File: config.mk
export PLATFORM = asap7
export DESIGN_NAME = tone_synth
export DESIGN_NICKNAME = d
export VERILOG_FILES = /design/src/rtl/tone_synth.sv
export SDC_FILE = /design/constraint.sdc
export NUM_CORES = 1
export LEC_CHECK = 0
export BUFFER_PORTS_ARGS = -buffer_cell BUFx2_ASAP7_75t_R
export CAP_MARGIN = 15
export CORE_UTILIZATION = 65
export CORNER = WC
export DETAILED_ROUTE_END_ITERATION = 10
export HOLD_SLACK_MARGIN = 10.0
export PLACE_DENSITY_LB_ADDON = 0.05
export SLEW_MARGIN = 5
export SYNTH_ARGS = -nofsm -noshare
export SYNTH_HDL_FRONTEND = slang
export SYNTH_SLANG_ARGS = --single-unit
export TNS_END_PERCENT = 5
File: constraint.sdc
# times in ps, capacitances in fF
create_clock -name clk -period 895 [get_ports clk]
set_input_delay 89.5 -clock clk [delete_from_list [all_inputs] [get_ports clk]]
set_output_delay 89.5 -clock clk [all_outputs]
set_load 1 [all_outputs]
File: src/rtl/tone_synth.sv
// tone_synth
//
// Target-pitch tone generator for the pitch game. A request names an FFT bin
// (phase increment per sample) and a length in samples; the block then plays
// a triangle tone at that bin's centre frequency on the 4 kHz sample grid used
// by the detector. Samples are 12-bit unsigned ADC codes. An 8-bit PWM renders
// the current sample on the speaker pin.
//
// Ports:
//   clk           in   system clock
//   reset         in   synchronous, active-high reset
//   req_valid     in   request present
//   req_ready     out  request can be accepted (IDLE only, low during reset)
//   req_bin       in   [5:0]  bin index = phase increment per sample
//   req_len       in   [15:0] number of samples to emit
//   abort         in   terminate the current tone (no done pulse)
//   sample_out    out  [11:0] current sample, MIDSCALE when silent
//   sample_strobe out  one-cycle pulse in the cycle a tone sample is presented
//   busy          out  high while playing
//   done          out  one-cycle pulse on normal completion
//   pwm_out       out  PWM rendering of sample_out
module tone_synth #(
    parameter int          SAMPLE_DIV = 12500,
    parameter logic [11:0] MIDSCALE   = 12'd2048
) (
    input  logic        clk,
    input  logic        reset,
    input  logic        req_valid,
    output logic        req_ready,
    input  logic [5:0]  req_bin,
    input  logic [15:0] req_len,
    input  logic        abort,
    output logic [11:0] sample_out,
    output logic        sample_strobe,
    output logic        busy,
    output logic        done,
    output logic        pwm_out
);

    localparam int                DIV_W    = (SAMPLE_DIV > 1) ? $clog2(SAMPLE_DIV) : 1;
    localparam logic [DIV_W-1:0]  DIV_LAST = DIV_W'(SAMPLE_DIV - 1);

    typedef enum logic {
        S_IDLE,
        S_PLAY
    } state_t;

    state_t            r_state;
    state_t            w_state_next;
    logic [5:0]        r_bin;
    logic [15:0]       r_len;
    logic [5:0]        r_phase;
    logic [15:0]       r_count;
    logic [DIV_W-1:0]  r_div;
    logic [11:0]       r_sample;
    logic              r_done;
    logic [7:0]        r_pwm_cnt;
    logic              r_pwm;

    logic              w_accept;
    logic              w_emit;
    logic              w_finish;
    logic              w_abort;

    // Triangle: ramps up over phases 0..31, back down over 32..63.
    // For p >= 32, 63-p equals the bitwise complement of the low five bits.
    function automatic logic [11:0] wave(input logic [5:0] p);
        logic [4:0] v_tri;
        v_tri = p[5] ? ~p[4:0] : p[4:0];
        return {v_tri, 7'b0};
    endfunction

    always_ff @(posedge clk) begin
        if (reset) begin
            r_state <= S_IDLE;
        end else begin
            r_state <= w_state_next;
        end
    end

    // The completion decision is taken on the last divider count after the
    // final sample, so that done, busy=0 and req_ready=1 all appear together
    // on the cycle where the (len+1)-th tick would fall.
    always_comb begin
        w_state_next = r_state;
        w_accept     = 1'b0;
        w_emit       = 1'b0;
        w_finish     = 1'b0;
        w_abort      = 1'b0;
        case (r_state)
            S_IDLE: begin
                if (req_valid) begin
                    w_accept = 1'b1;
                    if (req_len != 16'd0) begin
                        w_state_next = S_PLAY;
                    end
                end
            end
            S_PLAY: begin
                if (abort) begin
                    w_abort      = 1'b1;
                    w_state_next = S_IDLE;
                end else if (r_div == '0 && r_count < r_len) begin
                    w_emit = 1'b1;
                end else if (r_div == DIV_LAST && r_count == r_len) begin
                    w_finish     = 1'b1;
                    w_state_next = S_IDLE;
                end
            end
            default: w_state_next = S_IDLE;
        endcase
    end

    always_comb begin
        req_ready     = (r_state == S_IDLE) && !reset;
        busy          = (r_state == S_PLAY);
        done          = r_done;
        sample_strobe = w_emit && !reset;
        // The new sample is visible in its strobe cycle; r_sample holds it after.
        sample_out    = sample_strobe ? wave(r_phase) : r_sample;
        pwm_out       = r_pwm;
    end

    always_ff @(posedge clk) begin
        if (reset) begin
            r_bin     <= 6'd0;
            r_len     <= 16'd0;
            r_phase   <= 6'd0;
            r_count   <= 16'd0;
            r_div     <= '0;
            r_sample  <= MIDSCALE;
            r_done    <= 1'b0;
            r_pwm_cnt <= 8'd0;
            r_pwm     <= 1'b0;
        end else begin
            r_done    <= 1'b0;
            r_pwm_cnt <= r_pwm_cnt + 8'd1;
            r_pwm     <= (r_pwm_cnt < sample_out[11:4]);

            if (w_accept) begin
                r_bin   <= req_bin;
                r_len   <= req_len;
                r_phase <= 6'd0;
                r_count <= 16'd0;
                r_div   <= '0;
                r_done  <= (req_len == 16'd0);
            end

            if (r_state == S_PLAY) begin
                r_div <= (r_div == DIV_LAST) ? '0 : r_div + 1'b1;
            end

            if (w_emit) begin
                r_sample <= wave(r_phase);
                r_phase  <= r_phase + r_bin;
                r_count  <= r_count + 16'd1;
            end

            if (w_finish) begin
                r_sample <= MIDSCALE;
                r_done   <= 1'b1;
            end

            if (w_abort) begin
                r_sample <= MIDSCALE;
            end
        end
    end

endmodule

==> results of run 1 <==
-- stage by stage --
stage          total power, uW  area, sq um  std cells  worst slack, ps  hold WS, ps
2_1_floorplan              110         63.3        515              262         95.2
3_3_place_gp               111         63.9        567              177         97.6
3_5_place_dp               112         63.9        567              170          100
4_1_cts                    153         65.3        582              161         28.8
5_1_grt                    157         65.3        582              138         19.4
6_report                   153         65.3        582              152         32.2
-- routing by layer --
metal | global-route usage | part of all wire
M2 | 0.237 | 0.40
M3 | 0.193 | 0.47
M4 | 0.0273 | 0.091
M5 | 0.0364 | 0.034
M6 | 0 | 0
M7 | 0 | 0
-- synth_stat cells, types with 14 or more instances --
cell / count / share of area
OA211x2: 36 / 0.067
AOI21x1: 25 / 0.046
OR3x1: 43 / 0.060
BUFx2: 56 / 0.065
INVx1: 42 / 0.029
NAND2x1: 50 / 0.069
OA21x2: 23 / 0.037
DFFHQNx1: 74 / 0.34
AND3x1: 15 / 0.021
AO21x1: 25 / 0.035
AND2x2: 14 / 0.019
-- power by group --
part	internal, uW	total, uW	switching (uW)
combinational	12.5	25.0	11.9
sequential	80.1	83.5	3.24
clock	18.8	44.3	25.5
total	111	153	40.6
-- cell type report --
class                   count  area (sq um)  share of cell area
multi-input cells         331          35.0               0.537
inverters                  43          1.92              0.0295
well taps                  72          2.10              0.0322
repair buffers             40          2.93              0.0449
tie cells                   7         0.306             0.00469
flip-flops and latches     74          21.6               0.331
clock buffers              14          1.33              0.0203
clock inverters             1        0.0729             0.00112
-- worst min-delay path by stage --
stage	startpoint	endpoint	slack, ps	cells after the start
2_1_floorplan	r_pwm_cnt[2]	r_pwm_cnt[2]	95	2
3_3_place_gp	r_pwm_cnt[2]	r_pwm_cnt[2]	98	2
3_5_place_dp	r_pwm_cnt[2]	r_pwm_cnt[2]	100	2
4_1_cts	req_bin[2]	r_bin[2]	29	2
5_1_grt	req_bin[1]	r_bin[1]	19	2
6_report	req_bin[2]	r_bin[2]	32	2
-- sequential cells by signal (all words and copies together), names as in the netlist --
name,cells
busy,1
done,1
pwm_out,1
r_bin,6
r_count,16
r_div,14
r_len,16
r_phase,6
r_pwm_cnt,8
r_sample,5
-- cells by family after synthesis --
| kind of cell | count (synthesis) | share of synthesized area |
|---|---|---|
| buf+inv | 103 | 0.102 |
| flops | 74 | 0.342 |
| fa+ha+maj | 4 | 0.0130 |
| compound gates | 134 | 0.239 |
| simple gates | 169 | 0.242 |
| xor+xnor | 24 | 0.0613 |
| other cells | 1 | 0.000694 |
==> Implementation_results.wiki, run 1 <==
{| class="wikitable"
! Metric !! Value
|-
| Post-Syn Area || 63.0 sq um
|-
| Average wire per cell in the routed design || 1.89 um
|-
| Total setup violations reported at the end of the flow || 0
|-
| Pin count of the biggest net entering global routing || 46
|-
| Core box area || 95.0 sq um
|-
| Die H || 11.8 um
|-
| Starting utilization of the core area || 0.664
|-
| Logic depth of the worst path, buffers included || 10
|-
| Hold violation count in the final report || 0
|-
| Final total negative setup slack || 0 ps
|-
| #FFs+latches synth || 74
|-
| Pwr per Cell Area || 2340 nW/um^2
|-
| Path type of the worst setup path || register to register
|-
| M2 Routed Length || 440 um
|-
| Buffer count from post-CTS setup fixing || 0
|-
| I/O pin cnt || 43
|-
| Outcome || complete, no violations
|-
| Leading cell types in the layout, fill and taps excluded || DFFHQNx1 (74), NAND2x1 (50), BUFx2 (50), OR3x1 (43), INVx1 (41)
|-
| Routed vias/inst || 7.48
|-
| Count of buffer and inverter cells on the critical path || 0
|-
| Wire length of the first global-routing pass || 1.81 mm
|-
| Total Die Area || 140 sq um
|-
| Wire length on M4 || 100 um
|-
| Fin crit share || 0.830
|-
| Post-route antenna net violation count || 0
|-
| VDD IR max || 802 uV
|-
| Global placer's final weighted congestion || 0.549
|-
| Setup repair after global routing missed its margin || no
|-
| Fmax achieved || 1.35 GHz
|-
| Hold buffer count at CTS || 0
|-
| Width of the die || 11.8 um
|-
| Top FF cell, synth || DFFHQNx1
|-
| Total of cells resized after clock tree synthesis || 0
|-
| Count of clock tree sinks || 74
|-
| First DRT Iteration DRCs || 112
|-
| Fillers || 522
|-
| Startpoint of the worst-slack reg-to-reg timing path || r_count[14]
|-
| Count of buffers from port buffering || 35
|-
| Number of distinct library cells after synthesis || 35
|-
| Critical path peak fanout || 25
|-
| Max clock buf depth || 2
|-
| Synth-to-Final Area Change || 3.52%
|-
| Global routing usage summed across all routing layers || 0.100
|-
| Share of the core filled with cells in the final layout || 0.687
|-
| Most frequent standard cell in the layout excluding fill and tap cells || DFFHQNx1
|-
| Share of async-settable or async-resettable flops after synthesis || 0
|-
| Cell family contributing the most delay on the critical path || simple AND/OR/NAND/NOR gates
|-
| List of cells traversed by the critical path || XNOR2x2, OA211x2, AND2x2, OR5x1, OR2x2, OR2x2, NAND2x1, OA21x2, NOR2x1, OA21x2
|-
| Ant. Diodes || 0
|-
| Peak per-stage delay on the critical path || 134 ps
|-
| Number of nets in the final layout || 536
|-
| Reg2Reg Setup Slack || 152 ps
|-
| Critical Path Sink Type || register
|-
| Post-Synthesis Mean Instance Area || 0.124 sq um
|-
| Worst r2r dst || r_count[5]
|-
| TritonCTS clock tree || built
|-
| Grt total ovfl || 0
|-
| CTS root buf || BUFx2
|-
| Category of the worst setup path launch point || register
|-
| Required time of the critical path || 991 ps
|-
| # Max-Cap Violations || 0
|-
| Count of cells along the worst register-to-register path || 10
|-
| Beginning of the critical path || r_count[14]
|-
| Ratio of cells with drive above 1 in the final layout || 0.329
|-
| Data arrival time at the worst-slack endpoint || 838 ps
|-
| Post-route DRC violation count || 0
|-
| DR pass1 iterations || 4
|-
| Via count of the first global-routing pass || 4017
|-
| Post-Route Skew || 8.85 ps
|-
| Syn. warnings || 1
|-
| H-Tree Level Count || 3
|-
| Mapped Cells || 509
|-
| Endpoint of the most critical setup path || r_count[5]
|-
| Worst-path clk slew || 55 ps
|-
| Remaining max-slew budget at the tightest pin || 0.298
|-
| Max-slew violation count || 0
|-
| Hold crit path type || input pin to register
|-
| Cell at the slowest stage of the critical path || NAND2x1
|-
| Static Leak || 0.796 uW
|-
| CTS Buf Count || 9
|-
| Skew-Pair Late Insertion Delay || 97 ps
|-
| Number of vias in the routed layout || 4356
|-
| Half-perimeter wire length after detailed placement || 802 um
|-
| Number of rows created at floorplan || 36
|-
| Portion of the post-synthesis area used by sequential elements || 0.342
|-
| Total M3 wirelength after detailed routing || 521 um
|-
| Final period demand of the worst path || 743 ps
|-
| Wire length after detailed routing || 1.10 mm
|-
| Transition time of the tightest slew-check pin || 225 ps
|}
Power figures use the tool's default switching activity.
==> inputs of run 2 (changes only) <==
--- a/config.mk
+++ b/config.mk
@@ -5,9 +5,10 @@
 export SDC_FILE = /design/constraint.sdc
 export NUM_CORES = 1
 export LEC_CHECK = 0
+export ABC_AREA = 1
 export BUFFER_PORTS_ARGS = -buffer_cell BUFx2_ASAP7_75t_R
 export CAP_MARGIN = 15
-export CORE_UTILIZATION = 65
+export CORE_UTILIZATION = 61
 export CORNER = WC
 export DETAILED_ROUTE_END_ITERATION = 10
 export HOLD_SLACK_MARGIN = 10.0
==> constraint.sdc (replaced) <==
# times in ps, capacitances in fF
create_clock -name clk -period 736 [get_ports clk]
set_input_delay 73.6 -clock clk [delete_from_list [all_inputs] [get_ports clk]]
set_output_delay 73.6 -clock clk [all_outputs]
set_load 1 [all_outputs]
==> Implementation_results.wiki, run 2 <==
{| class="wikitable"
! Metric !! Value
|-
| Outcome || complete, no violations
|-
| DR pass1 iterations || 4
|-
| Global placer's final weighted congestion || 0.528
|-
| Max clock buf depth || 2
|-
| Cell depth of the worst min-delay path || 4
|-
| Total placed instance area || 69.9 sq um
|-
| Startpoint of the worst-slack reg-to-reg timing path || r_count[14]
|-
| Portion of the post-synthesis area used by sequential elements || 0.315
|-
| Final total negative setup slack || 0 ps
|-
| VDD IR max || 2960 uV
|-
| Regs by FF count || r_count (16), r_len (16), r_div (14)
|-
| TritonCTS clock tree || built
|-
| # Max-Cap Violations || 0
|-
| Required time of the critical path || 662 ps
|-
| Routed vias/inst || 6.72
|-
| Final Hold Slack || 21.9 ps
|-
| Starting utilization of the core area || 0.633
|-
| Total Die Area || 158 sq um
|-
| Via count of the first global-routing pass || 4428
|-
| Skew-Pair Late Insertion Delay || 104 ps
|-
| Reg2Reg Setup Slack || 123 ps
|-
| Worst r2r dst || r_phase[5]
|-
| Ant. Diodes || 0
|-
| Half-perimeter wire length after detailed placement || 878 um
|-
| Remaining max-slew budget at the tightest pin || 0.204
|-
| Worst-path clk slew || 55 ps
|-
| Hold EP || r_len[2]
|-
| CTS Buf Count || 9
|-
| Max-slew violation count || 0
|-
| Post-Synthesis Mean Instance Area || 0.117 sq um
|-
| Wire length after detailed routing || 1.18 mm
|-
| Die H || 12.6 um
|-
| Path type of the worst setup path || register to output port
|-
| Pin count of the biggest net entering global routing || 44
|-
| Wire length of the first global-routing pass || 1.96 mm
|-
| Count of clock tree sinks || 74
|-
| CTS root buf || BUFx2
|-
| Post-Syn Area || 68.4 sq um
|-
| Number of rows created at floorplan || 38
|-
| Transition time of the tightest slew-check pin || 255 ps
|-
| Syn. warnings || 1
|-
| Pwr per Cell Area || 2800 nW/um^2
|-
| First DRT Iteration DRCs || 138
|-
| #FFs+latches synth || 74
|-
| Top FF cell, synth || DFFHQNx1
|-
| Category of the worst setup path launch point || register
|-
| Grt total ovfl || 0
|-
| Leading cell types in the layout, fill and taps excluded || INVx1 (85), DFFHQNx1 (72), BUFx2 (67), NOR2x1 (57), NAND2x1 (49)
|-
| Count of cells along the worst register-to-register path || 11
|-
| H-Tree Level Count || 3
|-
| Width of the die || 12.6 um
|-
| Core box area || 108 sq um
|-
| M2 track utilization from global routing || 0.200
|-
| Global routing usage summed across all routing layers || 0.0935
|-
| Fmax achieved || 1.43 GHz
|-
| Hold crit path type || input pin to register
|-
| I/O pin cnt || 43
|-
| Share of the core filled with cells in the final layout || 0.680
|-
| Post-Route Skew || 11.9 ps
|-
| Grt M3 use || 0.196
|-
| Number of vias in the routed layout || 4636
|-
| Area share of the largest cell type after synthesis || 0.315
|-
| Most numerous cell types in the synthesized netlist || INVx1 (88), DFFHQNx1 (74), NOR2x1 (57), NAND2x1 (49), BUFx2 (41)
|-
| Number of nets in the final layout || 640
|-
| Buffer count from post-CTS setup fixing || 0
|-
| Average wire per cell in the routed design || 1.72 um
|-
| Hold violation count in the final report || 0
|-
| Final instance area || 73.5 sq um
|-
| Final period demand of the worst path || 698 ps
|-
| Setup repair after global routing missed its margin || no
|-
| Most frequent cell after synthesis || INVx1
|-
| Min-Delay Startpoint || req_len[2]
|-
| Beginning of the critical path || r_count[14]
|-
| Mapped Cells || 583
|-
| GRT M4 Usage || 0.0353
|-
| Ratio of cells with drive above 1 in the final layout || 0.283
|-
| Number of distinct library cells after synthesis || 34
|-
| Count of buffers from port buffering || 35
|-
| Most Used Layer, Global Route || M2
|-
| Most frequent standard cell in the layout excluding fill and tap cells || INVx1
|-
| Dominant cell type by area after synthesis || DFFHQNx1
|-
| Post-route DRC violation count || 0
|-
| Share of async-settable or async-resettable flops after synthesis || 0
|-
| Synth-to-Final Area Change || 7.42%
|-
| Total setup violations reported at the end of the flow || 0
|-
| Fin crit share || 0.949
|-
| Cell types occupying the most area after synthesis || DFFHQNx1 (32%), NOR2x1 (7.3%), NAND2x1 (6.3%)
|-
| Post-route antenna net violation count || 0
|-
| Critical Path Sink Type || output port
|-
| Critical path peak fanout || 19
|-
| Static Leak || 0.912 uW
|-
| Data arrival time at the worst-slack endpoint || 625 ps
|}
-- run 2: changes by cell type in the layout (fill, tap and decap cells not counted), sizes merged, moves of 9 or more --
cell,change
NAND3,+12
OR3,-35
XNOR2,-10
AND3,+14
BUF,+19
OA211,-19
AO32,+11
OAI21,+10
OR4,-10
NOR2,+46
INV,+50
OA21,+9
OR2,-10
-- run 2: cell type report --
class                   instances  area (sq um)
fillers                       577          34.6
tie cells                       7         0.306
clock buffers                  14          1.88
multi-input cells             366          38.8
clock inverters                 1         0.102
well taps                      76          2.22
inverters                      93          4.21
flip-flops and latches         74          21.6
repair buffers                 59          4.34
-- run 2: metal layers --
layer	vias up	wire [um]
M7	-	0
M3	199	613
M6	0	0
M1	1908	-
M5	0	33
M4	36	86
M2	2493	450
-- run 2: cell families after synthesis --
family	Yosys count	synth area share
xor gates and xnor gates	21	0.0499
buffers and inverters	142	0.117
and+or+nand+nor	191	0.267
other	1	0.000640
adders and majority gates	4	0.0119
AOI/OAI and AO/OA	150	0.238
DFF	74	0.315
-- run 2: what timing repair did --
item	in CTS	in global routing
hold endpoints to repair	14	7
hold buffers	14	7
resized for setup	0	3
endpoints found under the setup margin	0	6
-- run 2: worst max path at each step --
stage                         end  depth (start not counted)
global route        sample_out[8]                          9
finish              sample_out[8]                          9
floorplan              r_count[8]                         10
global placement       r_phase[5]                         12
CTS                 sample_out[7]                         11
detailed placement     r_phase[5]                         12
-- run 2: worst max-delay path, cell delays in order, from the launching register on --
cell and delay [ps]:
DFFHQNx1 119, XOR2x1 49, NOR2x1 32, NAND3x1 36, NOR2x1 42, AND2x2 49
NOR2x2 69, AOI21x1 50, AO21x1 45, BUFx2 31
-- run 2: stage by stage --
step           setup WS [ps]  power, uW  instances
2_1_floorplan            227        133        589
3_3_place_gp             128        136        654
3_5_place_dp             118        137        654
4_1_cts                 5.68        205        683
5_1_grt                 3.75        211        690
6_report                37.6        205        690
-- run 2: where the power goes --
group / switching [uW] / leakage, uW / internal [uW]
combinational: 17.6 / 0.680 / 15.0
sequential: 3.78 / 0.196 / 97.0
clock: 33.7 / 0.0357 / 37.4
